===== config.mk =====
export PLATFORM = asap7
export DESIGN_NAME = uart_tx_fifo
export DESIGN_NICKNAME = d
export VERILOG_FILES = /design/src/rtl/uart_tx_fifo.sv
export SDC_FILE = /design/constraint.sdc
export NUM_CORES = 1
export LEC_CHECK = 0
export BUFFER_PORTS_ARGS = -buffer_cell BUFx2_ASAP7_75t_R
export CAP_MARGIN = 20
export CORE_MARGIN = 0.75
export CORE_UTILIZATION = 30
export CORNER = BC
export CTS_CLUSTER_DIAMETER = 15
export CTS_CLUSTER_SIZE = 20
export DETAILED_ROUTE_END_ITERATION = 12
export PLACE_DENSITY_LB_ADDON = 0.08
export SYNTH_ARGS = -nofsm -noshare
export SYNTH_HDL_FRONTEND = slang
export SYNTH_SLANG_ARGS = --single-unit
export TNS_END_PERCENT = 5

===== constraint.sdc =====
# times in ps, capacitances in fF
create_clock -name clk_i -period 380 [get_ports clk_i]
set_input_delay 19 -clock clk_i [delete_from_list [all_inputs] [get_ports clk_i]]
set_output_delay 19 -clock clk_i [all_outputs]
set_load 5 [all_outputs]

===== src/rtl/uart_tx_fifo.sv =====
// Byte FIFO feeding the UART wr_i/dat_i/tx_bsy_o handshake.
// Optional CR insertion before LF: define UART_TX_FIFO_CRLF_EN.
module uart_tx_fifo #(
  parameter int DEPTH_LOG2 = 4
) (
  input  logic                  clk_i,
  input  logic                  rst_i,
  input  logic                  wr_i,
  input  logic [7:0]            dat_i,
  input  logic                  ovf_clr_i,
  output logic                  full_o,
  output logic                  empty_o,
  output logic [DEPTH_LOG2:0]   count_o,
  output logic                  ovf_o,
  output logic                  uart_wr_o,
  output logic [7:0]            uart_dat_o,
  input  logic                  uart_bsy_i
);

  localparam int unsigned DEPTH = 1 << DEPTH_LOG2;
  localparam logic [DEPTH_LOG2:0] CNT_FULL = DEPTH[DEPTH_LOG2:0];
  localparam logic [DEPTH_LOG2:0] CNT_ONE = 1;
  localparam logic [DEPTH_LOG2-1:0] PTR_ONE = 1;

  typedef enum logic {
    S_IDLE,
    S_STROBE
  } state_t;

  logic [7:0]            r_mem [DEPTH];
  logic [DEPTH_LOG2-1:0] r_wr_ptr;
  logic [DEPTH_LOG2-1:0] r_rd_ptr;
  logic [DEPTH_LOG2:0]   r_count;
  logic                  r_ovf;
  logic                  r_uart_wr;
  logic [7:0]            r_uart_dat;
  state_t                r_state;

  logic       w_full;
  logic       w_empty;
  logic       w_push;
  logic       w_send;
  logic       w_pop;
  logic       w_ins_cr;
  logic [7:0] w_head;
  logic [7:0] w_send_dat;

  assign w_full  = (r_count == CNT_FULL);
  assign w_empty = (r_count == '0);
  assign w_head  = r_mem[r_rd_ptr];
  assign w_push  = wr_i & ~w_full;
  assign w_send  = (r_state == S_IDLE) & ~w_empty & ~uart_bsy_i;
  assign w_pop   = w_send & ~w_ins_cr;

`ifdef UART_TX_FIFO_CRLF_EN
  logic r_cr_pend;

  // LF at the head is held back one send so a CR can go out first
  assign w_ins_cr   = (w_head == 8'h0A) & ~r_cr_pend;
  assign w_send_dat = w_ins_cr ? 8'h0D : w_head;

  always_ff @(posedge clk_i) begin
    if (rst_i) begin
      r_cr_pend <= 1'b0;
    end else if (w_send) begin
      r_cr_pend <= w_ins_cr;
    end
  end
`else
  assign w_ins_cr   = 1'b0;
  assign w_send_dat = w_head;
`endif

  always_ff @(posedge clk_i) begin
    if (w_push) begin
      r_mem[r_wr_ptr] <= dat_i;
    end
  end

  always_ff @(posedge clk_i) begin
    if (rst_i) begin
      r_wr_ptr <= '0;
      r_rd_ptr <= '0;
      r_count  <= '0;
      r_ovf    <= 1'b0;
    end else begin
      if (w_push) begin
        r_wr_ptr <= r_wr_ptr + PTR_ONE;
      end
      if (w_pop) begin
        r_rd_ptr <= r_rd_ptr + PTR_ONE;
      end
      unique case ({w_push, w_pop})
        2'b10:   r_count <= r_count + CNT_ONE;
        2'b01:   r_count <= r_count - CNT_ONE;
        default: r_count <= r_count;
      endcase
      // a dropped push wins over a clear in the same cycle
      if (wr_i & w_full) begin
        r_ovf <= 1'b1;
      end else if (ovf_clr_i) begin
        r_ovf <= 1'b0;
      end
    end
  end

  always_ff @(posedge clk_i) begin
    if (rst_i) begin
      r_state    <= S_IDLE;
      r_uart_wr  <= 1'b0;
      r_uart_dat <= 8'h00;
    end else begin
      unique case (r_state)
        S_IDLE: begin
          if (w_send) begin
            r_uart_wr  <= 1'b1;
            r_uart_dat <= w_send_dat;
            r_state    <= S_STROBE;
          end else begin
            r_uart_wr <= 1'b0;
          end
        end
        S_STROBE: begin
          // gives the UART one cycle to raise tx_bsy_o
          r_uart_wr <= 1'b0;
          r_state   <= S_IDLE;
        end
        default: begin
          r_uart_wr <= 1'b0;
          r_state   <= S_IDLE;
        end
      endcase
    end
  end

  assign full_o     = w_full;
  assign empty_o    = w_empty;
  assign count_o    = r_count;
  assign ovf_o      = r_ovf;
  assign uart_wr_o  = r_uart_wr;
  assign uart_dat_o = r_uart_dat;

endmodule


==> results.rst, run 1 <==
.. list-table::
   :header-rows: 1

   * - Metric
     - Value
   * - Gates resized, CTS repair
     - 0
   * - Worst slack on hold paths
     - 0.862 ps
   * - Upper clock frequency limit
     - 3.39 GHz
   * - Initial Utilization
     - 0.301
   * - Placement-stage worst setup slack
     - 81.8 ps
   * - Type of the tightest min-delay check
     - in -> reg
   * - Top-count cell post-synth
     - DFFHQNx1_ASAP7_75t_R
   * - Total cell area at the placement stage
     - 105 µm²
   * - Part of the Yosys area used for sequential elements
     - 0.420
   * - Setup crit start kind
     - flop
   * - Setup violation total in the final timing report
     - 0
   * - Largest net degree at the start of global routing
     - 39
   * - First-pass GRT wire length
     - 3500 µm
   * - Setup repair after global routing missed its margin
     - false
   * - Buffer cell driving the clock tree root
     - BUFx4_ASAP7_75t_R
   * - Vias after detailed routing
     - 6887
   * - TritonCTS clock tree
     - built
   * - Area of the placeable core
     - 348 µm²
   * - Max-slew violation count
     - 0
   * - Average wire length per cell after detail routing
     - 2.46 µm
   * - Top cell type by total area after synthesis
     - DFFHQNx1_ASAP7_75t_R
   * - Number of global-route vias before repair
     - 6207
   * - FFs w/ async S/R, synth
     - 0
   * - Leak
     - 72.2 nW
   * - DRT iter0 DRCs
     - 138
   * - Antenna fix cells
     - 0
   * - HPWL reported at the end of detailed placement
     - 1550 µm
   * - Length of the first detailed-routing pass in iterations
     - 4
   * - Total Routing Usage GR
     - 0.0711
   * - Area used by multi-input combinational logic
     - 49.8 µm²
   * - Aggregate routed wire length
     - 2370 µm
   * - Worst path required time
     - 443 ps
   * - Cell count after synthesis
     - 807
   * - Slew @ Worst Pin
     - 127 ps
   * - Data arrival, critical path
     - 358 ps
   * - Max VDD drop
     - 4.88 mV
   * - Net count after synthesis
     - 822
   * - Mean cell area of the mapped netlist
     - 0.130 µm²
   * - Total clock buffers created by CTS
     - 17
   * - Skew final
     - 5.34 ps
   * - IO buf count
     - 29
   * - H-Tree Depth
     - 4
   * - Power Density
     - 22300 mW/mm²
   * - Die ar.
     - 408 µm²
   * - Post-Route Utilization
     - 0.326
   * - Synth-to-layout area growth
     - 8.13%
   * - Residual antenna-violating net count after detailed routing
     - 0
   * - Finished Cell Area
     - 113 µm²
   * - Critical Setup Path Class
     - reg -> reg
   * - Register bit count reported by yosys
     - 151
   * - Insertion delay of the later-clocked pin in the worst-skew pair
     - 65 ps
   * - Area taken by flip-flops and latches
     - 44.1 µm²
   * - Ports
     - 30
   * - Number of max-capacitance violations reported
     - 0
   * - Syn. warnings
     - 1
   * - Relative slew slack
     - 0.602
   * - Die Y-Extent
     - 20.2 µm
   * - Category of the worst setup path capture point
     - flop
   * - Leading cell types by total area after synthesis
     - DFFHQNx1_ASAP7_75t_R 42%, NAND2x1_ASAP7_75t_R 8.7%, AO21x1_ASAP7_75t_R 8.5%, OA211x2_ASAP7_75t_R 8.3%, NOR2x1_ASAP7_75t_R 7.7%
   * - Final setup margin
     - 84.6 ps
   * - Number of unique standard cell types used by synthesis
     - 34
   * - Biggest fanout along the worst timing path
     - 14
   * - CTS sink count
     - 151
   * - Horizontal die dimension
     - 20.2 µm
   * - Area of the mapped netlist
     - 105 µm²
   * - CTS max path bufs
     - 2
   * - Reg clk slew, reported paths
     - 15 ps
   * - Number of fillers in the final layout
     - 1662
   * - Mean number of vias per cell
     - 7.15
   * - DRC viols
     - 0
   * - Min cycle time layout
     - 295 ps
   * - Setup_tns
     - 0 ps
   * - Final weighted congestion in routability-driven placement
     - 0.568
   * - Count of non-filler cells in the finished layout
     - 963
   * - Final hold violation count
     - 0
   * - Most numerous cell types in the synthesized netlist
     - 151 x DFFHQNx1_ASAP7_75t_R, 104 x NAND2x1_ASAP7_75t_R, 102 x AO21x1_ASAP7_75t_R, 94 x INVx1_ASAP7_75t_R, 92 x NOR2x1_ASAP7_75t_R
   * - Register-to-Register Setup Slack
     - 85 ps
   * - Total power draw
     - 2.53 mW
   * - Layout net count
     - 827
   * - Share of layout cells above drive strength 1
     - 0.293
   * - Period utilisation layout
     - 0.777
   * - Inst Count DP
     - 911
   * - Remaining global-route overflow
     - 0
   * - Fraction of synthesized cell area taken by the top area cell type
     - 0.420
   * - Result of the run
     - completed
   * - Cell row count
     - 69
   * - Synth Flop Type
     - DFFHQNx1_ASAP7_75t_R
## path summary, 6_finish.rpt
path                                    from            to  cells past startpoint
worst min register to register  r_mem[14][7]  r_mem[14][7]                      1
worst max-delay path              count_o[2]    count_o[3]                     10
worst max register to register    count_o[2]    count_o[3]                     10
worst min-delay path                dat_i[4]   r_mem[3][4]                      3
## kinds of logic (layout without fill, tap and decap cells)
logic type,count (synthesis),count (layout),synth area share
AOI/OAI and AO/OA,234,234,0.232
adders and majority gates,2,2,0.00389
buffers and inverters,163,181,0.105
and+or+nand+nor,250,250,0.228
DFF,151,151,0.420
xor gates and xnor gates,7,7,0.0108
## state kept, by name, summed over array words and instances, names as in the netlist
name and cells:
r_mem 128, r_rd_ptr 4, count_o 5, ovf_o 1, r_state 1, r_wr_ptr 4, uart_dat_o 8
## cell usage in the layout, fill, tap and decap left out, types with 3 or more instances in the layout
cell                  synthesis  layout
AND2x2_ASAP7_75t_R           11      11
AND3x1_ASAP7_75t_R            4       4
AND4x1_ASAP7_75t_R           13      13
AND5x2_ASAP7_75t_R            7       7
AO21x1_ASAP7_75t_R          102     102
AO21x2_ASAP7_75t_R            5       5
BUFx10_ASAP7_75t_R            0      16
BUFx12_ASAP7_75t_R            0       3
BUFx2_ASAP7_75t_R            34      52
BUFx24_ASAP7_75t_R            0       6
BUFx6f_ASAP7_75t_R           15       3
DFFHQNx1_ASAP7_75t_R        151     150
INVx1_ASAP7_75t_R            94      94
NAND2x1_ASAP7_75t_R         104     104
NOR2x1_ASAP7_75t_R           92      92
OA211x2_ASAP7_75t_R          75      75
OA21x2_ASAP7_75t_R           31      31
OA33x2_ASAP7_75t_R           14      14
OR4x1_ASAP7_75t_R             6       6
OR5x1_ASAP7_75t_R             5       5
XNOR2x2_ASAP7_75t_R           6       6
## worst max-delay path: stages, from the launching register on
cell,delay (ps)
DFFHQNx1_ASAP7_75t_R,54
AND5x2_ASAP7_75t_R,37
NOR3x1_ASAP7_75t_R,37
AND2x2_ASAP7_75t_R,34
FAx1_ASAP7_75t_R,21
INVx1_ASAP7_75t_R,16
FAx1_ASAP7_75t_R,22
INVx1_ASAP7_75t_R,9
OR3x4_ASAP7_75t_R,33
AND4x1_ASAP7_75t_R,14
AO21x1_ASAP7_75t_R,16
## layout make-up
type	instances	share of cell area
clock buffer	29	0.0609
sequential	151	0.389
multi-input combinational	493	0.439
tap	138	0.0355
clock inverter	3	0.00231
inverter	95	0.0368
timing repair buffer	54	0.0369
## what timing repair did
| item | 4_1_cts | 5_1_grt |
|---|---|---|
| setup endpoints to repair | 0 | 0 |
| endpoints found under the hold margin | 122 | 0 |
| setup buffers | 0 | 0 |
| hold buffers | 20 | 0 |
## per-layer routing
| layer | routed length, µm | share of wire | GRT usage |
|---|---|---|---|
| M3 | 1150 | 0.48 | 0.142 |
| M2 | 1080 | 0.46 | 0.171 |
| M4 | 97 | 0.041 | 0.0154 |
| M6 | 0 | 0 | 0 |
| M5 | 43 | 0.018 | 0.0161 |
| M7 | 0 | 0 | 0 |
## power by group
group          leakage, nW  switching [mW]  internal (mW)  total [mW]
Clock                 6.96           0.254          0.526       0.779
Sequential            21.7           0.127          0.833       0.961
Combinational         43.6           0.386          0.405       0.791
Total                 72.2           0.767           1.76        2.53
Power figures use the tool's default switching activity.
==> run 2: changes to the inputs <==
- ABC_AREA: unset -> 1
- clock period: 380 -> 270 ps (I/O delays scaled with it)
==> results.rst, run 2 <==
.. list-table::
   :header-rows: 1

   * - Metric
     - Value
   * - Result of the run
     - completed
   * - Relative slew slack
     - 0.624 (+0.0225)
   * - DRC viols
     - 0 (unchanged)
   * - Residual antenna-violating net count after detailed routing
     - 0 (unchanged)
   * - Critical Path Stages
     - 13 (+3)
   * - Area of the mapped netlist
     - 126 µm² (+20%)
   * - Part of the Yosys area used for sequential elements
     - 0.349 (-0.0704)
   * - DRT iter0 DRCs
     - 80 (-42%)
   * - HPWL reported at the end of detailed placement
     - 2060 µm (+33%)
   * - Cells along the critical path
     - NAND2x2 -> NOR2x2 -> AOI21x1 -> INVx1 -> NAND2x1 -> INVx2 -> FAx1 -> INVx1 -> FAx1 -> XOR2x2 -> AND3x1 -> NOR2x1 -> AOI21x1
   * - Cell row count
     - 75 (+8.7%)
   * - Horizontal die dimension
     - 22.0 µm (+8.9%)
   * - Share of layout cells above drive strength 1
     - 0.174 (-0.120)
   * - First-pass GRT wire length
     - 4610 µm (+32%)
   * - Count of non-filler cells in the finished layout
     - 1268 (+32%)
   * - Setup crit start kind
     - flop
   * - Total Routing Usage GR
     - 0.0801 (+0.00903)
   * - Crit path largest cell delay
     - 46 ps (-8 ps)
   * - Remaining global-route overflow
     - 0 (unchanged)
   * - Number of unique standard cell types used by synthesis
     - 26 (-24%)
   * - Start point of the worst min-delay path
     - uart_bsy_i
   * - FFs w/ async S/R, synth
     - 0 (unchanged)
   * - Length of the first detailed-routing pass in iterations
     - 4 (unchanged)
   * - Commonest non-fill, non-tap cell in the layout
     - NOR2x1_ASAP7_75t_R
   * - Most numerous cell types in the synthesized netlist
     - 275 x NOR2x1_ASAP7_75t_R, 186 x AOI21x1_ASAP7_75t_R, 164 x INVx1_ASAP7_75t_R, 151 x DFFHQNx1_ASAP7_75t_R
   * - Category of the worst setup path capture point
     - flop
   * - Origin of the worst setup path
     - count_o[3]
   * - Mean number of vias per cell
     - 6.47 (-9.5%)
   * - Upper clock frequency limit
     - 3.84 GHz (+13%)
   * - Buffer cell driving the clock tree root
     - BUFx4_ASAP7_75t_R
   * - Area of the placeable core
     - 414 µm² (+19%)
   * - Setup repair after global routing missed its margin
     - false
   * - H-Tree Depth
     - 4 (unchanged)
   * - Fraction of synthesized cell area taken by the top area cell type
     - 0.349 (-0.0704)
   * - Largest net degree at the start of global routing
     - 46 (+18%)
   * - Aggregate routed wire length
     - 3080 µm (+30%)
   * - Hold path cells
     - 5 (+2)
   * - Syn. warnings
     - 1 (unchanged)
   * - Number of max-capacitance violations reported
     - 0 (unchanged)
   * - Critical register-to-register path startpoint
     - count_o[3]
   * - Top library cells by usage in the layout, fill and taps aside
     - 275 x NOR2x1_ASAP7_75t_R, 186 x AOI21x1_ASAP7_75t_R, 163 x INVx1_ASAP7_75t_R
   * - Reg clk slew, reported paths
     - 12 ps (-3 ps)
   * - Setup violation total in the final timing report
     - 0 (unchanged)
   * - Max-slew violation count
     - 0 (unchanged)
   * - Total power draw
     - 3.33 mW (+32%)
   * - Data arrival, critical path
     - 314 ps (-44 ps)
   * - Top-count cell post-synth
     - NOR2x1_ASAP7_75t_R
   * - Area used by multi-input combinational logic
     - 68.6 µm² (+38%)
   * - Layout net count
     - 1120 (+35%)
   * - Routed length on M4
     - 115 µm (+19%)
   * - Final hold violation count
     - 0 (unchanged)
   * - Max VDD drop
     - 5.90 mV (+21%)
   * - Synth-to-layout area growth
     - 9.17%
   * - Initial Utilization
     - 0.304 (+0.00270)
   * - Synth Flop Type
     - DFFHQNx1_ASAP7_75t_R
   * - Final weighted congestion in routability-driven placement
     - 0.525 (-7.6%)
   * - Die ar.
     - 484 µm² (+19%)
   * - Post-Route Utilization
     - 0.332 (+0.00606)
   * - Antenna fix cells
     - 0 (unchanged)
   * - Register bit count reported by yosys
     - 151 (unchanged)
   * - Biggest register
     - r_mem
   * - Period utilisation layout
     - 0.965 (+0.187)
   * - Area taken by flip-flops and latches
     - 44.1 µm² (about the same)
   * - Total clock buffers created by CTS
     - 17 (unchanged)
   * - Top cell type by total area after synthesis
     - DFFHQNx1_ASAP7_75t_R
   * - Inst Count DP
     - 1220 (+34%)
   * - Final setup margin
     - 9.54 ps (-75.1 ps)
   * - Worst path required time
     - 323 ps (-119 ps)
   * - Number of buffers and inverters on the critical path
     - 3 (+1)
   * - CTS max path bufs
     - 2 (unchanged)
   * - Highest routing layer actually used
     - M5
   * - Average wire length per cell after detail routing
     - 2.43 µm (-1.4%)
   * - Min cycle time layout
     - 260 ps (-34.9 ps)
   * - Mean cell area of the mapped netlist
     - 0.119 µm² (-8.7%)
   * - Net count after synthesis
     - 1077 (+31%)
   * - M2 wire length
     - 1470 µm (+36%)
   * - Critical Setup Path Class
     - reg -> reg
   * - Ports
     - 30 (unchanged)
   * - Insertion delay of the later-clocked pin in the worst-skew pair
     - 64 ps (about the same)
   * - Number of fillers in the final layout
     - 2081 (+25%)
   * - Largest register FFs
     - 128 (unchanged)
   * - Skew final
     - 4.00 ps (-1.33 ps)
   * - Leak
     - 84.4 nW (+17%)
   * - Sum of M3 wire segment lengths after detailed routing
     - 1450 µm (+27%)
   * - TritonCTS clock tree
     - built
   * - Leading cell types by total area after synthesis
     - DFFHQNx1_ASAP7_75t_R 35%, NOR2x1_ASAP7_75t_R 19%, AOI21x1_ASAP7_75t_R 17%, INVx1_ASAP7_75t_R 5.7%, OAI21x1_ASAP7_75t_R 5.0%
   * - Placement-stage worst setup slack
     - 4.28 ps (-77.5 ps)
   * - Slew @ Worst Pin
     - 120 ps (-7.21 ps)
   * - Number of global-route vias before repair
     - 7529 (+21%)
   * - Vias after detailed routing
     - 8205 (+19%)
   * - Die Y-Extent
     - 22.0 µm (+8.9%)
   * - Biggest fanout along the worst timing path
     - 3 (-11)
   * - Cell count after synthesis
     - 1062 (+32%)
   * - Family with the most delay on the worst path
     - simple AND/OR/NAND/NOR gates
   * - Slowest stage cell, crit path
     - DFFHQNx2_ASAP7_75t_R
   * - CTS sink count
     - 151 (unchanged)
   * - IO buf count
     - 29 (unchanged)
   * - Number of cells on the worst reg-to-reg path
     - 13 (+3)
   * - Power Density
     - 24200 mW/mm² (+8.5%)
   * - Type of the tightest min-delay check
     - in -> reg
run 2: kinds of logic after synthesis:
group | after synthesis | synth area share
XOR/XNOR | 2 | 0.00255
adder cells (fa/ha/maj) | 2 | 0.00324
flip-flops | 151 | 0.349
buffers and inverters | 236 | 0.106
AO/OA/AOI/OAI | 310 | 0.277
AND/OR/NAND/NOR | 361 | 0.262
run 2: worst register-to-register path, stage delays in order (launching register included):
cell and delay (ps):
DFFHQNx2_ASAP7_75t_R 46, NAND2x2_ASAP7_75t_R 16, NOR2x2_ASAP7_75t_R 12, AOI21x1_ASAP7_75t_R 12, INVx1_ASAP7_75t_R 12, NAND2x1_ASAP7_75t_R 14, INVx2_ASAP7_75t_R 11, FAx1_ASAP7_75t_R 21
INVx1_ASAP7_75t_R 17, FAx1_ASAP7_75t_R 22, XOR2x2_ASAP7_75t_R 30, AND3x1_ASAP7_75t_R 20, NOR2x1_ASAP7_75t_R 9, AOI21x1_ASAP7_75t_R 9
run 2: worst paths after layout:
path,slack (ps),to
max,10,count_o[3]
min reg2reg,45,r_mem[12][2]
max reg2reg,10,count_o[3]
min,3,r_state
run 2: area by class of cell:
cell class | count | share of cell area
sequential | 151 | 0.321
multi-input combinational | 675 | 0.499
clock buffer | 31 | 0.0360
tap | 150 | 0.0318
inverter | 165 | 0.0528
timing repair buffer | 95 | 0.0593
clock inverter | 1 | 0.000530
run 2: timing repair:
item / 4_1_cts / 5_1_grt
gates resized for setup: 0 / 0
setup buffers: 0 / 2
hold buffers: 14 / 0
setup endpoints to repair: 0 / 1
endpoints found under the hold margin: 137 / 0
run 2: per-stage QoR:
step | TNS [ps] | cell area [µm²] | hold WS, ps
floorplan | -27.6 | 126 | 18.4
global placement | 0 | 131 | 43.5
detailed placement | 0 | 131 | 42.9
CTS | 0 | 137 | 0.164
global route | 0 | 138 | 0.923
finish | 0 | 138 | 2.96
run 2: power breakdown:
| group | internal [mW] | switching [mW] | leakage [nW] | total [mW] |
|---|---|---|---|---|
| Sequential | 1.15 | 0.0863 | 24.4 | 1.23 |
| Combinational | 0.476 | 0.805 | 55.5 | 1.28 |
| Clock | 0.486 | 0.331 | 4.51 | 0.817 |
run 2: layer usage:
layer,vias up,track usage
M6,0,0
M1,3370,-
M3,213,0.155
M7,-,0
M2,4589,0.204
M4,33,0.0154
M5,0,0.0161
==> run 3: changes to the inputs <==
- ABC_AREA: 1 -> unset
==> results.rst, run 3 (synthesis results as in run 1) <==
.. list-table::
   :header-rows: 1

   * - Metric
     - Value
   * - Reg clk slew, reported paths
     - 13 ps (about the same)
   * - Category of the worst setup path capture point
     - flop
   * - Residual antenna-violating net count after detailed routing
     - 0 (unchanged)
   * - Relative slew slack
     - 0.684 (+0.0603)
   * - Remaining global-route overflow
     - 0 (unchanged)
   * - Total clock buffers created by CTS
     - 17 (unchanged)
   * - Number of max-capacitance violations reported
     - 0 (unchanged)
   * - Aggregate routed wire length
     - 2490 µm (-19%)
   * - DRT iter0 DRCs
     - 165 (+110%)
   * - Max-slew violation count
     - 0 (unchanged)
   * - Buffer cell driving the clock tree root
     - BUFx4_ASAP7_75t_R
   * - Antenna fix cells
     - 0 (unchanged)
   * - Count of non-filler cells in the finished layout
     - 999 (-21%)
   * - Register-to-Register Setup Slack
     - 10 ps (about the same)
   * - Synth-to-layout area growth
     - 11.3%
   * - CTS max path bufs
     - 2 (unchanged)
   * - First-pass GRT wire length
     - 3710 µm (-19%)
   * - Length of the first detailed-routing pass in iterations
     - 4 (unchanged)
   * - Hold path cells
     - 3 (-2)
   * - Worst path required time
     - 327 ps (+4 ps)
   * - Data arrival, critical path
     - 317 ps (+3 ps)
   * - Largest register FFs
     - 128 (unchanged)
   * - Setup violation total in the final timing report
     - 0 (unchanged)
   * - DRC viols
     - 0 (unchanged)
   * - Critical register-to-register path startpoint
     - count_o[1]
   * - Critical Setup Path Class
     - reg -> reg
   * - CTS sink count
     - 151 (unchanged)
   * - IO buf count
     - 29 (unchanged)
   * - Worst reg2reg path endpoint
     - count_o[3]
   * - Slew @ Worst Pin
     - 101 ps (-19.3 ps)
   * - Top library cells by usage in the layout, fill and taps aside
     - 148 x DFFHQNx1_ASAP7_75t_R, 104 x NAND2x1_ASAP7_75t_R, 102 x AO21x1_ASAP7_75t_R
   * - Horizontal die dimension
     - 20.2 µm (-8.2%)
   * - Final hold violation count
     - 0 (unchanged)
   * - Commonest non-fill, non-tap cell in the layout
     - DFFHQNx1_ASAP7_75t_R
   * - Number of cells on the worst reg-to-reg path
     - 10 (-3)
   * - Total power draw
     - 3.65 mW (+9.6%)
   * - Layout net count
     - 863 (-23%)
   * - Largest net degree at the start of global routing
     - 36 (-22%)
   * - Type of the tightest min-delay check
     - in -> reg
   * - Upper clock frequency limit
     - 3.84 GHz (+0.14%)
   * - Average wire length per cell after detail routing
     - 2.49 µm (+2.4%)
   * - HPWL reported at the end of detailed placement
     - 1640 µm (-20%)
   * - Placement-stage worst setup slack
     - 11.1 ps (+6.83 ps)
   * - Die Y-Extent
     - 20.2 µm (-8.2%)
   * - Max VDD drop
     - 6.85 mV (+16%)
   * - Area of the placeable core
     - 348 µm² (-16%)
   * - H-Tree Depth
     - 4 (unchanged)
   * - Inst Count DP
     - 932 (-24%)
   * - TritonCTS clock tree
     - built
   * - Insertion delay of the later-clocked pin in the worst-skew pair
     - 65 ps (about the same)
   * - Biggest fanout along the worst timing path
     - 4 (+1)
   * - Final weighted congestion in routability-driven placement
     - 0.582 (+11%)
   * - Period utilisation layout
     - 0.963 (-0.00130)
   * - Start point of the worst min-delay path
     - dat_i[6]
   * - Skew final
     - 4.30 ps (+0.294 ps)
   * - Leak
     - 75.8 nW (-10%)
   * - Setup crit start kind
     - flop
   * - Vias after detailed routing
     - 7011 (-15%)
   * - Share of layout cells above drive strength 1
     - 0.326 (+0.153)
   * - Setup repair after global routing missed its margin
     - false
   * - Worst Hold Path EP
     - r_mem[2][6]
   * - Die ar.
     - 408 µm² (-16%)
   * - Total Routing Usage GR
     - 0.0752 (-0.00487)
   * - Result of the run
     - completed
   * - Number of global-route vias before repair
     - 6519 (-13%)
   * - Mean number of vias per cell
     - 7.02 (+8.5%)
   * - Ports
     - 30 (unchanged)
   * - Worst slack on hold paths
     - 2.88 ps (-0.0789 ps)
   * - Biggest register
     - r_mem
   * - Initial Utilization
     - 0.301 (-0.00270)
   * - Cell row count
     - 69 (-8.0%)
   * - Power Density
     - 31300 mW/mm² (+29%)
   * - Min cycle time layout
     - 260 ps (-0.351 ps)
   * - Final setup margin
     - 9.89 ps (+0.351 ps)
-- run 3: routing by layer --
| layer | global-route usage | wire length [µm] | vias up | share of wire |
|---|---|---|---|---|
| M1 | - | - | 2788 | - |
| M2 | 0.176 | 1100 | 3919 | 0.44 |
| M3 | 0.155 | 1240 | 260 | 0.50 |
| M4 | 0.0174 | 101 | 44 | 0.041 |
| M5 | 0.0159 | 41 | 0 | 0.016 |
| M6 | 0 | 0 | 0 | 0 |
| M7 | 0 | 0 | - | 0 |
-- run 3: repair_timing --
action / CTS / global route
resized for setup: 0 / 0
hold buffers: 35 / 0
hold endpoints to repair: 127 / 0
endpoints found under the setup margin: 0 / 0
setup buffers: 0 / 0
-- run 3: worst max-delay path by stage --
stage | start | end | slack (ps) | cells after the start
2_1_floorplan | count_o[3] | count_o[3] | -8 | 11
3_3_place_gp | count_o[2] | count_o[4] | 16 | 9
3_5_place_dp | count_o[2] | count_o[4] | 11 | 9
4_1_cts | count_o[1] | count_o[3] | 12 | 10
5_1_grt | count_o[1] | count_o[3] | 2 | 10
6_report | count_o[1] | count_o[3] | 10 | 10
-- run 3: report_power, final --
| part | switching, mW | total, mW | internal (mW) |
|---|---|---|---|
| clock | 0.361 | 1.13 | 0.766 |
| combinational | 0.587 | 1.19 | 0.598 |
| sequential | 0.163 | 1.34 | 1.17 |
-- run 3: final cells by class --
class | count | area (µm²)
clock buffer | 30 | 7.19
tap | 138 | 4.02
timing repair buffer | 90 | 7.12
fill | 1636 | 231
clock inverter | 2 | 0.175
inverter | 95 | 4.17
sequential | 151 | 44.1
multi-input combinational | 493 | 50.0
-- run 3: metrics by stage --
step | instance area, µm² | TNS [ps] | util
finish | 117 | 0 | 0.335
global route | 117 | 0 | 0.335
CTS | 117 | 0 | 0.335
detailed placement | 107 | 0 | 0.307
global placement | 107 | 0 | 0.307
floorplan | 105 | -14.5 | -
-- run 3: critical path, cell delays in order, from the launching register on --
cell and delay, ps:
DFFHQNx1_ASAP7_75t_R 48, AND5x2_ASAP7_75t_R 37, NOR3x2_ASAP7_75t_R 14, AND2x4_ASAP7_75t_R 18
FAx1_ASAP7_75t_R 19, INVx1_ASAP7_75t_R 18, FAx1_ASAP7_75t_R 25, INVx1_ASAP7_75t_R 9
OR3x4_ASAP7_75t_R 33, AND4x1_ASAP7_75t_R 14, AO21x1_ASAP7_75t_R 15
